--- config.mk ---
export PLATFORM = asap7
export DESIGN_NAME = unsigned_serial_subtractor
export DESIGN_NICKNAME = d
export VERILOG_FILES = /design/src/rtl/unsigned_serial_subtractor.sv
export SDC_FILE = /design/constraint.sdc
export NUM_CORES = 1
export LEC_CHECK = 0
export ABC_AREA = 1
export BUFFER_PORTS_ARGS = -buffer_cell BUFx4_ASAP7_75t_R
export CORE_MARGIN = 1.5
export CORE_UTILIZATION = 50
export CORNER = BC
export CTS_BUF_LIST = BUFx8_ASAP7_75t_R
export CTS_CLUSTER_DIAMETER = 10
export DETAILED_ROUTE_END_ITERATION = 8
export GPL_ROUTABILITY_DRIVEN = 1
export PLACE_DENSITY = 0.82
export SLEW_MARGIN = 5
export SYNTH_ARGS = -nofsm -noshare
export SYNTH_HDL_FRONTEND = slang
export SYNTH_SLANG_ARGS = --single-unit
--- constraint.sdc ---
# times in ps, capacitances in fF
create_clock -name clk -period 175 [get_ports clk]
set_input_delay 35 -clock clk [delete_from_list [all_inputs] [get_ports clk]]
set_output_delay 35 -clock clk [all_outputs]
set_load 0.5 [all_outputs]
--- src/rtl/unsigned_serial_subtractor.sv ---
// Bit-serial unsigned subtractor: a - b, one bit per clock, LSB first.
// Result, borrow and zero flag are held after DONE until the next accepted start.
module unsigned_serial_subtractor #(
    parameter int WIDTH = 4
) (
    input  logic             clk,
    input  logic             rst,
    input  logic             start,
    input  logic [WIDTH-1:0] a,
    input  logic [WIDTH-1:0] b,
    output logic             busy,
    output logic             done,
    output logic [WIDTH-1:0] diff,
    output logic             borrow_out,
    output logic             zero
);

    localparam int CW = (WIDTH > 2) ? $clog2(WIDTH) : 1;

    typedef enum logic [1:0] {
        IDLE,
        RUN,
        DONE
    } state_t;

    state_t           state;
    state_t           state_next;
    logic [WIDTH-1:0] a_sh;
    logic [WIDTH-1:0] b_sh;
    logic [WIDTH-1:0] diff_sh;
    logic [WIDTH-1:0] diff_next;
    logic [CW-1:0]    cnt;
    logic             br;
    logic             br_next;
    logic             d_bit;
    logic             accept;
    logic             last_bit;

    assign last_bit  = (cnt == CW'(WIDTH - 1));
    assign d_bit     = a_sh[0] ^ b_sh[0] ^ br;
    assign br_next   = (~a_sh[0] & b_sh[0]) | (~(a_sh[0] ^ b_sh[0]) & br);
    assign diff_next = {d_bit, diff_sh[WIDTH-1:1]};

    always_ff @(posedge clk) begin
        if (rst) state <= IDLE;
        else     state <= state_next;
    end

    always_comb begin
        // NOTE: defaults first so every path assigns every output; no latch can form.
        state_next = state;
        accept     = 1'b0;
        case (state)
            IDLE: begin
                if (start) begin
                    accept     = 1'b1;
                    state_next = RUN;
                end
            end
            RUN: begin
                if (last_bit) state_next = DONE;
            end
            DONE: begin
                accept     = start;
                state_next = start ? RUN : IDLE;
            end
            default: state_next = IDLE;
        endcase
    end

    // start during RUN falls through here untouched: not accepted, not queued.
    always_ff @(posedge clk) begin
        if (rst) begin
            a_sh       <= '0;
            b_sh       <= '0;
            diff_sh    <= '0;
            cnt        <= '0;
            br         <= 1'b0;
            borrow_out <= 1'b0;
            zero       <= 1'b0;
        end else if (accept) begin
            a_sh       <= a;
            b_sh       <= b;
            diff_sh    <= '0;
            cnt        <= '0;
            br         <= 1'b0;
            borrow_out <= 1'b0;
            zero       <= 1'b0;
        end else if (state == RUN) begin
            a_sh    <= {1'b0, a_sh[WIDTH-1:1]};
            b_sh    <= {1'b0, b_sh[WIDTH-1:1]};
            diff_sh <= diff_next;
            cnt     <= cnt + 1'b1;
            br      <= br_next;
            if (last_bit) begin
                borrow_out <= br_next;
                zero       <= (diff_next == '0);
            end
        end
    end

    assign busy = (state == RUN);
    assign done = (state == DONE);
    assign diff = diff_sh;

endmodule

==> results of run 1 <==
## layer usage
metal	wire, um	share of wire	up-vias
M4	17	0.076	18
M5	21	0.094	0
M7	0	0	-
M3	96	0.43	41
M1	-	-	400
M2	87	0.39	475
M6	0	0	0
## worst min path at each step
stage	end	slack (ps)	cells past startpoint
floorplan	a_sh[2]$_SDFFE_PP0P_	37	2
global placement	br$_SDFFE_PP0P_	40	1
detailed placement	diff[0]$_SDFFE_PP0P_	40	1
CTS	b_sh[2]$_SDFFE_PP0P_	18	2
global route	a_sh[3]$_SDFFE_PP0P_	19	2
finish	a_sh[3]$_SDFFE_PP0P_	18	2
## placed cells by master, fill, tap and decap left out, drive strengths merged
cell type / n
DFFHQN: 19
AOI211: 7
NAND3: 4
BUF: 24
NOR2: 19
INV: 26
OAI21: 2
FA: 1
AND3: 5
AOI22: 1
AO21: 2
AND2: 1
NAND2: 17
AOI21: 10
## through the flow
step | total power, mW | worst slack, ps | std cells | cell area (um^2)
finish | 0.415 | 6.60 | 176 | 18.4
detailed placement | 0.283 | 13.8 | 171 | 17.7
floorplan | 0.266 | 28.4 | 116 | 14.9
global placement | 0.283 | 16.0 | 171 | 17.7
CTS | 0.417 | 5.72 | 176 | 18.4
global route | 0.425 | 3.33 | 176 | 18.4
## sequential cells by signal (all words and copies together) (netlist names)
| register | cells |
|---|---|
| br | 1 |
| cnt | 2 |
| diff | 4 |
| zero | 1 |
| state | 2 |
| a_sh | 4 |
| borrow_out | 1 |
| b_sh | 4 |
## worst max-delay path: stages (launching register included)
cell and delay (ps):
DFFHQNx2 52, INVx1 16, NOR2x2 10, BUFx4 21
## layout make-up
class / count / area (um^2) / area share
clock inverter: 1 / 0.0583 / 0.00317
clock buffer: 3 / 0.525 / 0.0285
inverter: 25 / 1.27 / 0.0690
timing repair buffer: 21 / 2.10 / 0.114
multi-input combinational: 69 / 7.76 / 0.422
tap: 38 / 1.11 / 0.0603
sequential: 19 / 5.57 / 0.303
## cells by family after synthesis
| group | share of synthesized area |
|---|---|
| fa+ha+maj | 0.0137 |
| flops | 0.371 |
| buf+inv | 0.109 |
| compound gates | 0.197 |
| simple gates | 0.309 |
## power by group through the flow
| stage | clock (mW) | sequential, mW | combinational, mW |
|---|---|---|---|
| 2_1_floorplan | 0 | 0.190 | 0.0760 |
| 4_1_cts | 0.137 | 0.188 | 0.0919 |
| 3_5_place_dp | 0 | 0.193 | 0.0902 |
| 5_1_grt | 0.141 | 0.189 | 0.0959 |
| 3_3_place_gp | 0 | 0.193 | 0.0897 |
| 6_report | 0.136 | 0.188 | 0.0911 |
## timing repair
| action | CTS | global route |
|---|---|---|
| resized for setup | 2 | 0 |
| setup buffers | 1 | 0 |
| setup endpoints to repair | 1 | 0 |
==> summary.txt, run 1 <==
Status
  • Outcome: finished, final reports clean

STA
  • Final Cycle Share: 0.962
  • Max Clock Skew: 0.840 ps
  • Fmax: slightly below 6000 MHz
  • Worst-Margin Slew: 47.5 ps
  • Fin Hold WS: 18.1 ps
  • Final Slew Violations: 0
  • Final setup viols: 0
  • Min Tclk post-route: approximately 170 ps
  • Total negative slack: 0 ps
  • Slew Limit Headroom: 0.851
  • RSZ-0062 raised after global routing: no
  • Final hold violation count: 0

Critical path
  • Crit. End Element: primary output
  • Reg2reg setup slack: between 20 and 25 ps
  • Data arrival time of the worst path: 133 ps
  • CP Class: register to primary output
  • Worst setup SP type: register
  • Worst Setup EP: busy
  • RR Endpoint: diff[2]$_SDFFE_PP0P_
  • CP startpoint: state[1]$_SDFFE_PP0P_
  • Crit path required time: between 100 and 150 ps
  • Crit Path Max Fanout: 5
  • Worst r2r path cells: 5
  • Reg2reg start: state[0]$_SDFFE_PP0P_

Global routing
  • Grt M4 use: 0.0183
  • Global-route wire length before repair: 381 um
  • M2 usage: 0.0891
  • Largest net degree at the start of global routing: 12
  • Vias in the first global route: around 940
  • Total track usage: 0.0421
  • GRT Residual Overflow: 0
  • Top Usage Layer GRT: M2
  • Routing usage on M3: 0.0756

Clock tree
  • Clock Sinks: 19
  • CTS clk-pin slew, worst paths: approximately 11 ps
  • TritonCTS Buffers: 3
  • Clock Latency Late Sink: between 30 and 40 ps
  • # hold bufs at CTS: 0
  • Max clock buf depth: 2
  • Root buf cell: BUFx8
  • CTS tree: built
  • H-Tree Depth: 1

Finish
  • Ratio of cells with drive above 1 in the final layout: 0.254
  • Number of fill cells: around 150
  • Final Core Density: 0.664
  • Area growth syn-to-layout: 23.1%
  • # diodes: 0
  • Fin nets: approximately 150

Synthesis
  • Mapped Area: around 15 um^2
  • Seq/Total Area, Yosys: 0.371
  • Count leader, synth: INVx1
  • Synth Warn #: 1
  • Mapped Avg Cell Area: 0.129 um^2
  • Top post-synthesis cells by count: 22 x INVx1, 19 x DFFHQNx1, 17 x NOR2x1, 15 x NAND2x1, 10 x AOI21x1
  • Syn Nets: about 130
  • Synth cell types: 20
  • Top cells by area, synth: DFFHQNx1 37%, NOR2x1 10%, NAND2x1 8.8%
  • Yosys top cell by area: DFFHQNx1
  • Synth top area share: 0.371
  • Ys async rst share: 0
  • Yosys reg bits: 19
  • Main flop type after synthesis: DFFHQNx1
  • Gate Count Post-Synth: approximately 120

Floorplan
  • Starting density of the core: 0.539
  • CORE AREA: approximately 28 um^2
  • Die height: roughly 8.5 um
  • Ports: 19
  • Rows: 19
  • Die area: 71.6 um^2
  • Die span in x: approximately 8.5 um

Drt
  • Vias: 934
  • DR WL/cell: 1.27 um
  • Via density: 5.31
  • First-iteration detailed-routing DRC count: 22
  • Drt pass-1 iters: 2
  • DRT Wirelength: about 220 um
  • Antenna Nets Post-Route: 0
  • Residual DRC: 0

Hold path
  • Hold path start: rst
  • HP Class: input port to register

Pwr
  • P_leak: about 10 nW
  • Cell-internal power: 0.296 mW
  • Max VDD drop: 11300 uV
  • Seq pwr share: 0.453
  • Switching Power: 0.120 mW
  • Sw Ratio: 0.289
  • Combinational power share: 0.219
  • PD cells: between 20000 and 25000 mW/mm^2
  • Clock power frac: 0.327

Placed design
  • RePlAce Congestion: slightly below 0.5
  • HPWL Detailed: between 150 and 200 um
  • Port Buf Inserts: 18

Flow run
  • Max Cap Violations: 0
Power figures use the tool's default switching activity.
==> inputs of run 2 (changes only) <==
==> constraint.sdc (replaced) <==
# times in ps, capacitances in fF
create_clock -name clk -period 187 [get_ports clk]
set_input_delay 37.4 -clock clk [delete_from_list [all_inputs] [get_ports clk]]
set_output_delay 37.4 -clock clk [all_outputs]
set_load 0.5 [all_outputs]
==> run 2 against run 1 <==
Power is 6.4% lower. Clock skew increased by 0.52 ps. Final cell count unchanged. Register-to-register slack better by 12 ps. Non-clock buffer count unchanged. Core utilization stayed put. Largest cell class unchanged. Largest power group unchanged.
==> summary.txt, run 2 (synthesis results as in run 1) <==
Status
  • Outcome: finished, final reports clean (unchanged)

Drt
  • Vias: 927 (was 934)
  • First-iteration detailed-routing DRC count: 7 (was 22)
  • Via density: 5.27 (was 5.31)
  • Residual DRC: 0 (unchanged)
  • DR WL/cell: 1.31 um (was 1.27 um)
  • DRT Wirelength: 231 um (was 224 um)
  • Drt pass-1 iters: 2 (unchanged)
  • Antenna Nets Post-Route: 0 (unchanged)

Global routing
  • Largest net degree at the start of global routing: 12 (unchanged)
  • Global-route wire length before repair: 417 um (was 381 um)
  • Total track usage: 0.0449 (was 0.0421)
  • Vias in the first global route: 996 (was 941)
  • GRT Residual Overflow: 0 (unchanged)

STA
  • Final hold violation count: 0 (unchanged)
  • Final Slew Violations: 0 (unchanged)
  • Worst-Margin Slew: 47.3 ps (was 47.5 ps)
  • Min Tclk post-route: 172 ps
  • Slew Limit Headroom: 0.852 (was 0.851)
  • RSZ-0062 raised after global routing: no (unchanged)
  • Max Clock Skew: 1.36 ps (was 0.840 ps)
  • Total negative slack: 0 ps (unchanged)
  • Fmax: 5820 MHz
  • Final setup viols: 0 (unchanged)
  • Final Cycle Share: 0.919

Floorplan
  • Ports: 19 (unchanged)
  • CORE AREA: 27.7 um^2 (unchanged)
  • Die span in x: 8.46 um (unchanged)
  • Starting density of the core: 0.539 (unchanged)
  • Die area: 71.6 um^2 (unchanged)
  • Die height: 8.46 um (unchanged)
  • Rows: 19 (unchanged)

Clock tree
  • CTS tree: built (unchanged)
  • TritonCTS Buffers: 3 (unchanged)
  • Clock Sinks: 19 (unchanged)
  • # hold bufs at CTS: 0 (unchanged)
  • CTS clk-pin slew, worst paths: 12 ps (was 11 ps)
  • Root buf cell: BUFx8 (unchanged)
  • H-Tree Depth: 1 (unchanged)
  • Clock Latency Late Sink: 34 ps (about the same)
  • Max clock buf depth: 2 (unchanged)

Finish
  • Final Core Density: 0.664 (unchanged)
  • # diodes: 0 (unchanged)
  • Number of fill cells: 149 (was 153)
  • Commonest cells after routing, fill and taps aside: 22 x INVx1, 18 x BUFx4, 17 x NOR2x1, 17 x DFFHQNx1, 15 x NAND2x1 (unchanged)
  • Area growth syn-to-layout: 23.1% (unchanged)
  • Fin nets: 151 (unchanged)
  • Most common cell after layout, fill and taps aside: INVx1 (unchanged)
  • Ratio of cells with drive above 1 in the final layout: 0.254 (unchanged)
  • Register Area: 5.57 um^2 (unchanged)
  • Area of the multi-input gates: 7.76 um^2 (unchanged)

Critical path
  • Worst setup SP type: register (unchanged)
  • CP Class: register to primary output (unchanged)
  • Crit Path Max Fanout: 5 (unchanged)
  • CP startpoint: state[1]$_SDFFE_PP0P_ (unchanged)
  • Reg2reg start: state[0]$_SDFFE_PP0P_ (unchanged)
  • Data arrival time of the worst path: 135 ps (was 133 ps)
  • Crit path required time: 150 ps (was 140 ps)
  • Crit. End Element: primary output (unchanged)

Placed design
  • Port Buf Inserts: 18 (unchanged)
  • HPWL Detailed: 188 um (was 178 um)
  • RePlAce Congestion: 0.493 (was 0.489)

Flow run
  • Max Cap Violations: 0 (unchanged)

Hold path
  • HP Class: input port to register (unchanged)
  • Hold path start: rst (unchanged)

Pwr
  • PD cells: 21100 mW/mm^2 (was 22600 mW/mm^2)
  • Max VDD drop: 11400 uV (was 11300 uV)
  • P_leak: 10.5 nW (unchanged)
-- run 2: cell counts in the layout (fill, tap and decap cells not counted) --
Identical to the previous run, type by type.
-- run 2: worst paths after layout --
| path | slack, ps | endpoint | cells after the start |
|---|---|---|---|
| max | 15 | busy | 3 |
| min | 21 | a_sh[3]$_SDFFE_PP0P_ | 2 |
| max reg2reg | 33 | diff[0]$_SDFFE_PP0P_ | 5 |
| min reg2reg | 41 | br$_SDFFE_PP0P_ | 1 |
-- run 2: metrics by stage --
step,cell area (um^2),setup slack (ps),power [mW],hold slack [ps],instances
after global routing,18.4,12.7,0.399,21.6,176
after CTS,18.4,15.5,0.391,21.0,176
after detailed placement,17.7,25.9,0.266,41.0,171
after global placement,17.7,28.0,0.264,40.2,171
final,18.4,15.1,0.389,20.8,176
after floorplan,14.9,40.4,0.249,39.0,116
-- run 2: layout make-up --
type	count	area share
inverter	25	0.0690
sequential	19	0.303
clock inverter	1	0.00317
timing repair buffer	21	0.114
clock buffer	3	0.0285
multi-input combinational	69	0.422
tap	38	0.0603
-- run 2: per-layer routing --
metal,wire [um],track usage,up-vias
M6,0,0,0
M4,13,0.0166,15
M5,16,0.0198,0
M3,110,0.0859,29
M7,0,0,-
M2,90,0.0978,483
M1,-,-,400
-- run 2: repair_timing --
| action | 4_1_cts | 5_1_grt |
|---|---|---|
| setup buffers | 1 | 0 |
| endpoints found under the setup margin | 1 | 0 |
| gates resized for setup | 2 | 0 |
-- run 2: worst max-delay path, cell delays in order, from the launching register on --
cell,delay (ps)
DFFHQNx2,52
INVx1,16
NOR2x2,11
BUFx4,21
-- run 2: power by group --
group          switching [mW]  internal (mW)
sequential            0.00941          0.167
combinational          0.0504         0.0351
clock                  0.0524         0.0745
total                   0.112          0.277
==> inputs of run 3 (changes only) <==
--- a/config.mk
+++ b/config.mk
@@ -5,7 +5,6 @@
 export SDC_FILE = /design/constraint.sdc
 export NUM_CORES = 1
 export LEC_CHECK = 0
-export ABC_AREA = 1
 export BUFFER_PORTS_ARGS = -buffer_cell BUFx4_ASAP7_75t_R
 export CORE_MARGIN = 1.5
 export CORE_UTILIZATION = 50
@@ -14,7 +13,7 @@
 export CTS_CLUSTER_DIAMETER = 10
 export DETAILED_ROUTE_END_ITERATION = 8
 export GPL_ROUTABILITY_DRIVEN = 1
-export PLACE_DENSITY = 0.82
+export PLACE_DENSITY = 0.83
 export SLEW_MARGIN = 5
 export SYNTH_ARGS = -nofsm -noshare
 export SYNTH_HDL_FRONTEND = slang
==> run 3 against run 2 <==
Maximum frequency decreased by 4.7%. Via count increased by 5.8%. Sequential power about the same. Global-route usage increased by 0.18 points. Critical path depth unchanged. Final area decreased by 9.8%. Clock-buffer cell count unchanged. Clock skew decreased by 0.28 ps. Non-clock buffer count increased by 1.
==> summary.txt, run 3 <==
Synthesis
  • Synth Warn #: 1 (unchanged)
  • Count leader, synth: INVx1 (unchanged)
  • Yosys top cell by area: DFFHQNx1 (unchanged)
  • Syn Nets: 114 (was 128)
  • Top cells by area, synth: DFFHQNx1 41%, OA211x2 7.8%, INVx1 6.5% (was DFFHQNx1 37%, NOR2x1 10%, NAND2x1 8.8%)
  • Mapped Area: 13.5 um^2 (was 14.9 um^2)
  • Seq/Total Area, Yosys: 0.410 (was 0.371)
  • Synth top area share: 0.410 (was 0.371)
  • Mapped Avg Cell Area: 0.133 um^2 (was 0.129 um^2)
  • Main flop type after synthesis: DFFHQNx1 (unchanged)
  • Yosys reg bits: 19 (unchanged)
  • Top post-synthesis cells by count: 20 x INVx1, 19 x DFFHQNx1, 9 x OA211x2, 6 x AND3x1, 6 x AO32x1 (was 22 x INVx1, 19 x DFFHQNx1, 17 x NOR2x1, 15 x NAND2x1, 10 x AOI21x1)
  • Ys async rst share: 0 (unchanged)
  • Synth cell types: 27 (was 20)
  • Gate Count Post-Synth: 102 (was 116)

Finish
  • Final Core Density: 0.658 (was 0.664)
  • Register Area: 5.55 um^2 (was 5.57 um^2)
  • Fin nets: 135 (was 151)
  • Commonest cells after routing, fill and taps aside: 21 x INVx1, 18 x DFFHQNx1, 18 x BUFx4 (was 22 x INVx1, 18 x BUFx4, 17 x NOR2x1, 17 x DFFHQNx1, 15 x NAND2x1)
  • Ratio of cells with drive above 1 in the final layout: 0.393 (was 0.254)
  • Most common cell after layout, fill and taps aside: INVx1 (unchanged)
  • Number of fill cells: 129 (was 149)
  • Area of the multi-input gates: 6.14 um^2 (was 7.76 um^2)
  • # diodes: 0 (unchanged)
  • Area growth syn-to-layout: 22.7% (was 23.1%)

Critical path
  • Worst path bufs/invs: 2 (unchanged)
  • CP Class: register to primary output (unchanged)
  • Crit path max-delay cell type: DFFHQNx1 (was DFFHQNx2)
  • Crit path required time: 150 ps (about the same)
  • Crit. End Element: primary output (unchanged)
  • Crit Path Max Fanout: 12 (was 5)
  • Worst setup SP type: register (unchanged)
  • Worst-path cell chain: INVx3 -> AND2x2 -> BUFx4 (was INVx1 -> NOR2x2 -> BUFx4)
  • Data arrival time of the worst path: 143 ps (was 135 ps)
  • CP delay by family, top: flip-flops (unchanged)
  • Crit path largest cell delay: 52 ps (about the same)

Pwr
  • Max VDD drop: 7670 uV (was 11400 uV)
  • PD cells: 22100 mW/mm^2 (was 21100 mW/mm^2)
  • P_leak: 10.1 nW (was 10.5 nW)

Drt
  • DR WL/cell: 1.52 um (was 1.31 um)
  • Drt pass-1 iters: 2 (unchanged)
  • Residual DRC: 0 (unchanged)
  • Antenna Nets Post-Route: 0 (unchanged)
  • M2 wire length: 95 um (was 90 um)
  • Vias: 981 (was 927)
  • M4 routed WL: 24 um (was 13 um)
  • First-iteration detailed-routing DRC count: 31 (was 7)
  • DRT Wirelength: 240 um (was 231 um)
  • Via density: 6.21 (was 5.27)
  • M3 WL: 110 um (unchanged)

STA
  • Worst-Margin Slew: 40.6 ps (was 47.3 ps)
  • Min Tclk post-route: 180 ps (was 172 ps)
  • Final setup viols: 0 (unchanged)
  • Final hold violation count: 0 (unchanged)
  • Slew Limit Headroom: 0.873 (was 0.852)
  • Final Cycle Share: 0.964 (was 0.919)
  • Max Clock Skew: 1.08 ps (was 1.36 ps)
  • Fmax: 5550 MHz (was 5820 MHz)
  • RSZ-0062 raised after global routing: no (unchanged)
  • Total negative slack: 0 ps (unchanged)
  • Final Slew Violations: 0 (unchanged)

Status
  • Outcome: finished, final reports clean (unchanged)

Clock tree
  • CTS clk-pin slew, worst paths: 11 ps (was 12 ps)
  • H-Tree Depth: 1 (unchanged)
  • Max clock buf depth: 2 (unchanged)
  • Clock Latency Late Sink: 33 ps (was 34 ps)
  • # hold bufs at CTS: 0 (unchanged)
  • TritonCTS Buffers: 3 (unchanged)
  • Root buf cell: BUFx8 (unchanged)
  • CTS tree: built (unchanged)
  • Clock Sinks: 19 (unchanged)

Global routing
  • Total track usage: 0.0467 (was 0.0449)
  • Largest net degree at the start of global routing: 13 (was 12)
  • GRT Residual Overflow: 0 (unchanged)
  • Vias in the first global route: 906 (was 996)
  • Global-route wire length before repair: 411 um (was 417 um)

Floorplan
  • Rows: 18 (was 19)
  • Die height: 8.20 um (was 8.46 um)
  • Die area: 67.2 um^2 (was 71.6 um^2)
  • Die span in x: 8.20 um (was 8.46 um)
  • Starting density of the core: 0.536 (was 0.539)
  • Ports: 19 (unchanged)
  • CORE AREA: 25.2 um^2 (was 27.7 um^2)

Placed design
  • RePlAce Congestion: 0.480 (was 0.493)
  • HPWL Detailed: 184 um (was 188 um)
  • Port Buf Inserts: 18 (unchanged)

Flow run
  • Max Cap Violations: 0 (unchanged)

Hold path
  • HP Class: input port to register (unchanged)
-- run 3: cell count changes after synthesis, moves of 3 or more --
cell and delta:
AOI211x1 -3, NAND2x1 -13, OA211x2 +9, NAND3x1 -4, OA21x2 +3, AND2x2 +4
AOI21x1 -9, OR3x1 +5, NOR2x1 -16, AO32x1 +6, AO21x1 +3
-- run 3: routing by layer --
layer / up-vias / global-route usage / part of all wire
M1: 390 / - / -
M2: 512 / 0.102 / 0.40
M3: 67 / 0.0856 / 0.46
M4: 12 / 0.0200 / 0.10
M5: 0 / 0.0221 / 0.042
M6: 0 / 0 / 0
M7: - / 0 / 0
-- run 3: kinds of logic (layout without fill, tap and decap cells) --
| logic type | after synthesis | after routing | synth area share |
|---|---|---|---|
| adder cells (fa/ha/maj) | 1 | 1 | 0.0151 |
| buffers and inverters | 29 | 49 | 0.136 |
| flip-flops | 19 | 19 | 0.410 |
| AND/OR/NAND/NOR | 22 | 22 | 0.151 |
| AO/OA/AOI/OAI | 31 | 31 | 0.288 |
-- run 3: cell type report --
| cell class | count | share of cell area |
|---|---|---|
| clock buffers | 3 | 0.0317 |
| well taps | 36 | 0.0633 |
| multi-input cells | 54 | 0.370 |
| flip-flops and latches | 19 | 0.335 |
| clock inverters | 1 | 0.00264 |
| inverters | 23 | 0.0651 |
| repair buffers | 22 | 0.132 |
-- run 3: final timing paths --
| kind | depth (start not counted) | endpoint | slack, ps | from |
|---|---|---|---|---|
| worst max register to register | 5 | zero$_SDFFE_PP0P_ | 37 | b_sh[0]$_SDFFE_PP0P_ |
| worst max-delay path | 3 | done | 7 | state[1]$_SDFFE_PP0P_ |
| worst min register to register | 1 | a_sh[1]$_SDFFE_PP0P_ | 41 | a_sh[1]$_SDFFE_PP0P_ |
| worst min-delay path | 2 | b_sh[0]$_SDFFE_PP0P_ | 19 | rst |
-- run 3: per-stage QoR --
stage	std cells	setup WS [ps]	hold slack [ps]	cell area, um^2	power [mW]
2_1_floorplan	102	37.8	38.6	13.5	0.233
3_3_place_gp	153	34.7	39.9	15.9	0.245
3_5_place_dp	153	32.8	40.4	15.9	0.246
4_1_cts	157	1.88	18.1	16.5	0.367
5_1_grt	158	2.78	18.9	16.6	0.375
6_report	158	6.67	18.7	16.6	0.367
-- run 3: timing repair --
item | in CTS | in global routing
gates cloned | 0 | 0
setup endpoints to repair | 1 | 1
pin swaps | 0 | 0
resized for setup | 1 | 1
setup buffers | 0 | 1
-- run 3: power breakdown --
part,internal [mW],total (mW),switching [mW],leakage (nW)
combinational,0.0374,0.0687,0.0313,6.45
sequential,0.167,0.174,0.00688,3.13
clock,0.0740,0.124,0.0502,0.473
total,0.278,0.367,0.0884,10.1
